## src/rtl/rst_seq_ctrl_if.sv

```systemverilog
// Control/status bundle between the reset sequencer and its surroundings.
// Latency: n/a (wires only). Backpressure: none; all signals are level or one-cycle strobes.
// master drives lock/mode/config inputs and observes the reset outputs; slave is the sequencer.
interface rst_seq_ctrl_if;
    logic       pll_locked;
    logic       m0;
    logic       start;
    logic       chan_cfg_valid;
    logic       chan_cfg_rst;
    logic       pll_cfg_rst;
    logic       core_rst_n;
    logic       m0_rst_n;
    logic       start_rst_n;
    logic       chan_rst_n;
    logic       ready;
    logic       lock_timeout;
    logic [2:0] state_o;

    modport master (
        output pll_locked, m0, start, chan_cfg_valid, chan_cfg_rst,
        input  pll_cfg_rst, core_rst_n, m0_rst_n, start_rst_n, chan_rst_n,
        input  ready, lock_timeout, state_o
    );

    modport slave (
        input  pll_locked, m0, start, chan_cfg_valid, chan_cfg_rst,
        output pll_cfg_rst, core_rst_n, m0_rst_n, start_rst_n, chan_rst_n,
        output ready, lock_timeout, state_o
    );
endinterface

```

## src/rtl/rst_seq_ctrl.sv

```systemverilog
// Reset sequencer: PLL reset, lock wait, staged core/m0/start release, channel reset pulses.
// Latency: outputs are registered decodes of the next state and move on the same edge as state_o.
// Backpressure: none; channel requests outside RUN/CHAN_RST are dropped, not queued.
module rst_seq_ctrl #(
    parameter int HOLD_CYC     = 16,
    parameter int LOCK_TIMEOUT = 1024,
    parameter int STAGE_GAP    = 4,
    parameter int CHAN_RST_CYC = 8,
    parameter int CNT_W        = 11
) (
    input  logic         clk,
    input  logic         rst,
    rst_seq_ctrl_if.slave bus
);

    typedef enum logic [2:0] {
        S_PLL_RST    = 3'd0,
        S_WAIT_LOCK  = 3'd1,
        S_CORE       = 3'd2,
        S_M0_WAIT    = 3'd3,
        S_START_WAIT = 3'd4,
        S_RUN        = 3'd5,
        S_CHAN_RST   = 3'd6
    } state_t;

    typedef struct packed {
        logic pll_cfg_rst;
        logic core_rst_n;
        logic m0_rst_n;
        logic start_rst_n;
        logic chan_rst_n;
        logic ready;
    } rst_out_t;

    localparam logic [CNT_W-1:0] HOLD_LAST = CNT_W'(HOLD_CYC - 1);
    localparam logic [CNT_W-1:0] LOCK_LAST = CNT_W'(LOCK_TIMEOUT - 1);
    localparam logic [CNT_W-1:0] GAP_LAST  = CNT_W'(STAGE_GAP - 1);
    localparam logic [CNT_W-1:0] CHAN_LAST = CNT_W'(CHAN_RST_CYC - 1);

    state_t           state;
    state_t           nxt;
    logic [CNT_W-1:0] cnt;
    logic             lock_seen;
    logic             lock_to_q;
    logic             timeout_hit;
    logic             cnt_clr;
    logic             chan_req;
    rst_out_t         out_q;

    function automatic rst_out_t decode(input state_t s);
        rst_out_t o;
        o = '{pll_cfg_rst: 1'b1, default: 1'b0};
        case (s)
            S_PLL_RST:    o = '{pll_cfg_rst: 1'b1, default: 1'b0};
            S_WAIT_LOCK:  o = '{default: 1'b0};
            S_CORE,
            S_M0_WAIT:    o = '{core_rst_n: 1'b1, default: 1'b0};
            S_START_WAIT: o = '{core_rst_n: 1'b1, m0_rst_n: 1'b1, default: 1'b0};
            S_RUN:        o = '{pll_cfg_rst: 1'b0, default: 1'b1};
            S_CHAN_RST:   o = '{core_rst_n: 1'b1, m0_rst_n: 1'b1, start_rst_n: 1'b1,
                                default: 1'b0};
            default:      o = '{pll_cfg_rst: 1'b1, default: 1'b0};
        endcase
        return o;
    endfunction

    assign chan_req = bus.chan_cfg_valid & bus.chan_cfg_rst;

    // Exit priority once the core is out of reset: lock loss, m0 drop, start drop, channel request.
    always_comb begin
        nxt         = state;
        timeout_hit = 1'b0;
        cnt_clr     = 1'b0;
        case (state)
            S_PLL_RST: begin
                if (cnt == HOLD_LAST) nxt = S_WAIT_LOCK;
            end
            S_WAIT_LOCK: begin
                if (bus.pll_locked && lock_seen) begin
                    nxt = S_CORE;
                end else if (cnt == LOCK_LAST) begin
                    nxt         = S_PLL_RST;
                    timeout_hit = 1'b1;
                end
            end
            S_CORE: begin
                if (!bus.pll_locked)    nxt = S_PLL_RST;
                else if (cnt == GAP_LAST) nxt = S_M0_WAIT;
            end
            S_M0_WAIT: begin
                if (!bus.pll_locked) nxt = S_PLL_RST;
                else if (bus.m0)     nxt = S_START_WAIT;
            end
            S_START_WAIT: begin
                if (!bus.pll_locked) nxt = S_PLL_RST;
                else if (!bus.m0)    nxt = S_M0_WAIT;
                else if (bus.start)  nxt = S_RUN;
            end
            S_RUN: begin
                if (!bus.pll_locked) nxt = S_PLL_RST;
                else if (!bus.m0)    nxt = S_M0_WAIT;
                else if (!bus.start) nxt = S_START_WAIT;
                else if (chan_req)   nxt = S_CHAN_RST;
            end
            S_CHAN_RST: begin
                if (!bus.pll_locked)       nxt = S_PLL_RST;
                else if (!bus.m0)          nxt = S_M0_WAIT;
                else if (!bus.start)       nxt = S_START_WAIT;
                else if (chan_req)         cnt_clr = 1'b1;
                else if (cnt == CHAN_LAST) nxt = S_RUN;
            end
            default: nxt = S_PLL_RST;
        endcase
    end

    always_ff @(posedge clk) begin
        if (rst) begin
            state     <= S_PLL_RST;
            cnt       <= '0;
            lock_seen <= 1'b0;
            lock_to_q <= 1'b0;
            out_q     <= decode(S_PLL_RST);
        end else begin
            state <= nxt;
            if (nxt != state || cnt_clr) cnt <= '0;
            else                         cnt <= cnt + CNT_W'(1);
            // Lock must be seen twice while already in WAIT_LOCK; a level carried in from PLL_RST does not count.
            lock_seen <= (state == S_WAIT_LOCK) && (nxt == S_WAIT_LOCK) && bus.pll_locked;
            lock_to_q <= lock_to_q | timeout_hit;
            out_q     <= decode(nxt);
        end
    end

    assign bus.pll_cfg_rst  = out_q.pll_cfg_rst;
    assign bus.core_rst_n   = out_q.core_rst_n;
    assign bus.m0_rst_n     = out_q.m0_rst_n;
    assign bus.start_rst_n  = out_q.start_rst_n;
    assign bus.chan_rst_n   = out_q.chan_rst_n;
    assign bus.ready        = out_q.ready;
    assign bus.lock_timeout = lock_to_q;
    assign bus.state_o      = state;

endmodule

```

## src/flat_wrapper.sv

```systemverilog
// flat-port wrapper written by rule: the top's interface ports become plain ports
module rst_seq_ctrl_flat 
#(
    parameter int HOLD_CYC     = 16,
    parameter int LOCK_TIMEOUT = 1024,
    parameter int STAGE_GAP    = 4,
    parameter int CHAN_RST_CYC = 8,
    parameter int CNT_W        = 11
)
  (clk, rst, bus_pll_locked, bus_m0, bus_start, bus_chan_cfg_valid, bus_chan_cfg_rst, bus_pll_cfg_rst, bus_core_rst_n, bus_m0_rst_n, bus_start_rst_n, bus_chan_rst_n, bus_ready, bus_lock_timeout, bus_state_o);
  rst_seq_ctrl_if bus_i ();
  input  logic clk;
  input  logic rst;
  input wire logic [$bits(bus_i.pll_locked)-1:0] bus_pll_locked;
  input wire logic [$bits(bus_i.m0)-1:0] bus_m0;
  input wire logic [$bits(bus_i.start)-1:0] bus_start;
  input wire logic [$bits(bus_i.chan_cfg_valid)-1:0] bus_chan_cfg_valid;
  input wire logic [$bits(bus_i.chan_cfg_rst)-1:0] bus_chan_cfg_rst;
  output wire logic [$bits(bus_i.pll_cfg_rst)-1:0] bus_pll_cfg_rst;
  output wire logic [$bits(bus_i.core_rst_n)-1:0] bus_core_rst_n;
  output wire logic [$bits(bus_i.m0_rst_n)-1:0] bus_m0_rst_n;
  output wire logic [$bits(bus_i.start_rst_n)-1:0] bus_start_rst_n;
  output wire logic [$bits(bus_i.chan_rst_n)-1:0] bus_chan_rst_n;
  output wire logic [$bits(bus_i.ready)-1:0] bus_ready;
  output wire logic [$bits(bus_i.lock_timeout)-1:0] bus_lock_timeout;
  output wire logic [$bits(bus_i.state_o)-1:0] bus_state_o;
  assign bus_i.pll_locked = bus_pll_locked;
  assign bus_i.m0 = bus_m0;
  assign bus_i.start = bus_start;
  assign bus_i.chan_cfg_valid = bus_chan_cfg_valid;
  assign bus_i.chan_cfg_rst = bus_chan_cfg_rst;
  assign bus_pll_cfg_rst = bus_i.pll_cfg_rst;
  assign bus_core_rst_n = bus_i.core_rst_n;
  assign bus_m0_rst_n = bus_i.m0_rst_n;
  assign bus_start_rst_n = bus_i.start_rst_n;
  assign bus_chan_rst_n = bus_i.chan_rst_n;
  assign bus_ready = bus_i.ready;
  assign bus_lock_timeout = bus_i.lock_timeout;
  assign bus_state_o = bus_i.state_o;
  rst_seq_ctrl #(.HOLD_CYC(HOLD_CYC), .LOCK_TIMEOUT(LOCK_TIMEOUT), .STAGE_GAP(STAGE_GAP), .CHAN_RST_CYC(CHAN_RST_CYC), .CNT_W(CNT_W)) u_core (.clk(clk), .rst(rst), .bus(bus_i));
endmodule
```

## config.mk

```make
export PLATFORM = ihp-sg13g2
export DESIGN_NAME = rst_seq_ctrl_flat
export DESIGN_NICKNAME = d
export VERILOG_FILES = /design/src/rtl/rst_seq_ctrl_if.sv /design/src/rtl/rst_seq_ctrl.sv /design/src/flat_wrapper.sv
export SDC_FILE = /design/constraint.sdc
export NUM_CORES = 1
export LEC_CHECK = 0
export BUFFER_PORTS_ARGS = -buffer_cell sg13g2_buf_2
export CORE_MARGIN = 35
export CORE_UTILIZATION = 47
export CTS_CLUSTER_SIZE = 5
export DETAILED_ROUTE_END_ITERATION = 6
export GPL_ROUTABILITY_DRIVEN = 1
export GPL_TIMING_DRIVEN = 0
export PLACE_DENSITY = 0.71
export SETUP_SLACK_MARGIN = 0.15
export SYNTH_ARGS = -nofsm -noshare
export SYNTH_HDL_FRONTEND = slang
export SYNTH_SLANG_ARGS = --single-unit
export TNS_END_PERCENT = 1
```

## constraint.sdc

```tcl
create_clock -name clk -period 1.42 [get_ports clk]
set_input_delay 0 -clock clk [delete_from_list [all_inputs] [get_ports clk]]
set_output_delay 0 -clock clk [all_outputs]
set_load 0.01 [all_outputs]
```

After elaboration in Yosys (flattened, before gate mapping)
Index checks and enable logic that the tools add are counted.
{ "totals": {"ff_bits": 22, "out_inout_bits": 10} }
{ "classes": {"reduce_logical": 7, "eq_ne": 17, "n_bitwise": 2, "add_sub_neg": 1, "n_mux": 29} }
{ "op_table": {"columns": ["operator", "count"], "rows": [
  ["3-bit two-way mux", 19],
  ["6-bit one-hot mux with 5 select lines", 1],
  ["3-bit one-hot mux with 7 select lines", 1],
  ["3-bit equality test (second input constant)", 6],
  ["3-bit by 2-bit equality test with 1-bit output (second input constant)", 4],
  ["11-bit by 1-bit adder with 11-bit output (second input constant)", 1],
  ["11-bit by 10-bit equality test with 1-bit output (second input constant)", 1],
  ["11-bit by 2-bit equality test with 1-bit output (second input constant)", 1],
  ["11-bit by 3-bit equality test with 1-bit output (second input constant)", 1],
  ["11-bit by 4-bit equality test with 1-bit output (second input constant)", 1],
  ["1-bit two-way mux", 8],
  ["3-bit by 1-bit equality test with 1-bit output (second input constant)", 2],
  ["2-bit OR reduction", 2],
  ["1-bit logical AND", 3],
  ["3-bit zero test", 1],
  ["3-bit inequality test", 1],
  ["1-bit bitwise AND", 1],
  ["1-bit logical OR", 1],
  ["1-bit OR", 1]
]} }

Longest topological paths before layout
{ "logic_depth": {"word_depth": 10, "mapped_depth": 8} }

Worst setup path before layout
OpenSTA, ideal clock, no wires.
{ "synth_path": {"path_kind": "register to register", "start": "reg u_core.cnt[0]", "end": "reg u_core.cnt[10]", "arrival_ns": 1.152, "setup_slack_ns": 0.136, "stages_incl_launch_ff": 8, "path_cell_list": "dfrbpq_1 -> nand3_1 -> nor3_2 -> a221oi_1 -> nor4_2 -> xnor2_1 -> buf_8 -> nor3_1"} }
{ "synth_via": {"elab_chain_cells": 10} }
{ "synth_lines": {"columns": ["item", "line", "rtl"], "rows": [
  ["from (decl)", "rst_seq_ctrl.sv:42", "logic [CNT_W-1:0] cnt;"],
  ["from (signal assigned)", "rst_seq_ctrl.sv:126", "else cnt <= cnt + CNT_W'(1);"],
  ["11-bit by 3-bit equality test with 1-bit output", "rst_seq_ctrl.sv:110", "else if (cnt == CHAN_LAST) nxt = S_RUN;"],
  ["3-bit two-way mux", "rst_seq_ctrl.sv:110", null],
  ["3-bit two-way mux", "rst_seq_ctrl.sv:109", "else if (chan_req) cnt_clr = 1'b1;"],
  ["3-bit two-way mux", "rst_seq_ctrl.sv:108", "else if (!bus.start) nxt = S_START_WAIT;"],
  ["3-bit two-way mux", "rst_seq_ctrl.sv:107", "else if (!bus.m0) nxt = S_M0_WAIT;"],
  ["3-bit two-way mux", "rst_seq_ctrl.sv:106", "if (!bus.pll_locked) nxt = S_PLL_RST;"],
  ["3-bit one-hot mux with 7 select lines", "rst_seq_ctrl.sv:74", "case (state)"],
  ["3-bit inequality test", "rst_seq_ctrl.sv:125", "if (nxt != state || cnt_clr) cnt <= '0;"],
  ["1-bit logical OR", "rst_seq_ctrl.sv:125", null],
  ["2-bit OR reduction (no line)", null, null]
]} }
Several ways; a longest one is shown, not always the timed one.
A chain may end at the register's enable or synchronous reset.

Worst setup path after layout
{ "layout_path": {"start": "reg u_core.cnt[8]", "end": "reg u_core.out_q, in the netlist u_core.bus.pll_cfg_rst"} }
{ "layout_via": {"elab_chain_cells": 10} }
{ "layout_lines": {"columns": ["item", "line", "rtl"], "rows": [
  ["11-bit by 3-bit equality test with 1-bit output", "rst_seq_ctrl.sv:110", null],
  ["3-bit two-way mux", "rst_seq_ctrl.sv:110", null],
  ["3-bit two-way mux", "rst_seq_ctrl.sv:109", null],
  ["3-bit two-way mux", "rst_seq_ctrl.sv:108", null],
  ["3-bit two-way mux", "rst_seq_ctrl.sv:107", null],
  ["3-bit two-way mux", "rst_seq_ctrl.sv:106", null],
  ["3-bit one-hot mux with 7 select lines *", "rst_seq_ctrl.sv:74", null],
  ["3-bit by 2-bit equality test with 1-bit output", "rst_seq_ctrl.sv:53", "case (s)"],
  ["2-bit OR reduction", "rst_seq_ctrl.sv:53", null],
  ["6-bit one-hot mux with 5 select lines *", "rst_seq_ctrl.sv:53", null],
  ["to (signal assigned)", "rst_seq_ctrl.sv:122", "out_q <= decode(S_PLL_RST);"],
  ["to (signal assigned)", "rst_seq_ctrl.sv:130", "out_q <= decode(nxt);"],
  ["to (decl)", "rst_seq_ctrl.sv:48", "rst_out_t out_q;"]
]} }
Mark *: on every way between the ends. The rest lies on a longest branch, timed or not.

==> summary.txt <==
Critical path
  • CP Capture Type: flop
  • Required time of the worst setup path: 1.50 ns
  • Critical Path AT: 1.51 ns
  • Critical path type: flop to flop
  • CP max FO: 3
  • Reg2Reg Launch Point: u_core.cnt[8]
  • Reg2Reg Depth: 10
  • Setup crit start kind: flop
  • Reg2Reg Setup Slack: -0.01 ns
  • Worst r2r dst: u_core.bus.pll_cfg_rst

Timing
  • Slew Limit Headroom: 0.927
  • Fmax: 699 MHz
  • Final hold vios: 0
  • Min Hold Slack: 0.142 ns
  • Endpoints failing setup: 1
  • Final Slew Violations: 0
  • Setup TNS: -0.00993 ns
  • Max Clock Skew: 0.0126 ns
  • RSZ-0062 raised after global routing: true
  • Worst-Margin Slew: 0.184 ns
  • Final WS setup: -0.00993 ns
  • Minimum clock period: 1.43 ns
  • Period Utilization, post-route: 1.01
  • Max-fanout violation count: 0

Synth
  • Yosys top cell area share: 0.491
  • Syn Std Cell Area: 2100 sq um
  • Sequential fraction of the synthesis area: 0.491
  • Synth unique cells: 25
  • Post-Syn Area per Cell: 16.6 sq um
  • Largest cells by area after synthesis: dfrbpq_1, nor3_1, xnor2_1
  • Number of synthesized register bits: 21
  • Mapped Cells: 126
  • Synth Warn #: 1
  • Cell taking the most area after synthesis: dfrbpq_1

GRT
  • GRT Residual Overflow: 0
  • Initial antenna violation count: 0
  • Largest net degree at the start of global routing: 9
  • All-layer global routing usage: 0.0319
  • First-pass GRT wire length: 6910 um
  • Vias in the first global route: 1114

Floorplanning
  • Rows: 16
  • Die H: 137 um
  • Die area: 18700 sq um
  • Chip width: 137 um
  • # IOs: 17
  • Core ar.: 4040 sq um
  • Initial Utilization: 0.520
  • Tapcells: 0

Cells and area
  • Syn-to-layout area delta: 42.0%
  • Highest-count cells in the layout ignoring fill and taps: buf_1, buf_2, tiehi, nor3_2
  • Layout cell share with drive strength beyond 1: 0.315
  • Fin nets: 209
  • Diodes inserted: 0

Worst hold path
  • Hold path cells: 4
  • Min-delay src: bus_pll_locked
  • Min-delay worst type: input pin to flop
  • Min-Delay Endpoint: u_core.lock_seen

Power and ir drop
  • Leak Pwr: 87.7 nW
  • Tot Pwr: 0.00107 W
  • Pwr dens: 358 nW/um^2
  • Maximum VDD drop: 3010 uV

Place
  • Placed wire-length estimate: 2980 um
  • GP Congestion: 0.495
  • Post-Place Worst Slack: -0.280 ns
  • Port Buffers: 15

Route
  • # DRC: 0
  • TritonRoute pass-1 iters: 4
  • DRT Wirelength: 4600 um
  • Post-DRT Antenna Nets: 0
  • Avg Vias per Cell: 5.62
  • WL/cell: 22.6 um
  • Vias: 1141
  • Initial drt markers: 54

CTS
  • Root cell of the clock tree: buf_2
  • H-tree depth: 2
  • Clock Latency Late Sink: 0.20 ns
  • Clock Tree Buf Depth: 2
  • TritonCTS clock tree: built
  • Clock-pin slew on the worst setup and hold paths: 0.07 ns
  • CTS buffer count: 5
  • CTS Sinks: 21

Status
  • Failing checks: negative setup slack
  • Outcome: complete, but fails checks

Run
  • Max cap viols: 0
## flip-flops by register name, indices dropped and copies added, names as in the netlist
signal / count
u_core.bus.pll_cfg_rst: 1
u_core.bus.lock_timeout: 1
u_core.bus.core_rst_n: 1
u_core.bus.state_o: 3
u_core.cnt: 11
u_core.lock_seen: 1
u_core.bus.ready: 1
u_core.bus.start_rst_n: 1
u_core.bus.m0_rst_n: 1
## Yosys cell counts
cell type / count
nand4_1: 3
and2_1: 3
a21o_1: 2
buf_1: 2
nand2b_1: 5
nor3_1: 13
tiehi: 1
inv_1: 6
a22oi_1: 2
nand2_1: 11
buf_8: 3
buf_2: 1
nor3_2: 1
nor2_1: 10
a221oi_1: 3
xor2_1: 5
a21oi_1: 6
nor4_2: 1
dfrbpq_1: 21
and3_1: 3
nand3_1: 7
o21ai_1: 3
nor2b_1: 2
nor4_1: 5
xnor2_1: 7
## worst max-delay path by stage
stage / start / endpoint
after floorplan: u_core.cnt[7] / u_core.cnt[10]
after detailed placement: u_core.bus.state_o[1] / u_core.cnt[10]
after global placement: u_core.cnt[7] / u_core.cnt[10]
after global routing: u_core.cnt[8] / u_core.bus.pll_cfg_rst
after CTS: u_core.cnt[8] / u_core.cnt[10]
final: u_core.cnt[8] / u_core.bus.pll_cfg_rst
## stage by stage
step | utilization | instances | instance area, sq um
floorplan | - | 146 | 2240
global placement | 0.589 | 161 | 2380
detailed placement | 0.598 | 166 | 2410
CTS | 0.709 | 199 | 2860
global route | 0.738 | 203 | 2980
finish | 0.738 | 203 | 2980
## kinds of logic (layout without fill, tap and decap cells)
group | after synthesis | in the layout | synth area share
AOI/OAI and AO/OA | 16 | 16 | 0.0821
xor gates and xnor gates | 12 | 12 | 0.0830
buffers and inverters | 12 | 69 | 0.0606
DFF | 21 | 21 | 0.491
other | 1 | 21 | 0.00346
and+or+nand+nor | 64 | 64 | 0.280
## repair_timing
item                                   CTS  global route
hold buffers                             1             0
setup buffers                           24             4
setup endpoints to repair               13            16
pin swaps                               10            17
resized for setup                       35            13
endpoints found under the hold margin    5             0
cloned                                   0             0
## report_power, final
group          switching, W  internal, W
logic             0.0000293    0.0000233
registers        0.00000553     0.000800
clock network      0.000130    0.0000768
total              0.000165     0.000900
## routing by layer
layer | GRT usage | share of wire | wire length, um | vias up
Metal1 | - | - | - | 586
Metal2 | 0.0820 | 0.56 | 2560 | 499
Metal3 | 0.0491 | 0.38 | 1730 | 51
Metal4 | 0 | 0.055 | 252 | 5
Metal5 | 0 | 0.010 | 47 | -
## critical path, stage by stage (launching register included)
cell and delay [ns]:
dfrbpq_2 0.21, nor4_2 0.17, nand4_1 0.16, buf_1 0.10, buf_1 0.07, buf_1 0.06, a22oi_1 0.10, buf_1 0.10
and3_1 0.14, nor2b_2 0.12, a21o_1 0.10
## cell type report
type / count / area [sq um]
clock buffers: 5 / 45.4
plain buffers: 6 / 125
flip-flops and latches: 21 / 1050
multi-input cells: 92 / 1050
fillers: 175 / 1060
tie cells: 21 / 152
inverters: 6 / 32.7
repair buffers: 49 / 510
clock inverters: 3 / 16.3
Power figures use the tool's default switching activity.
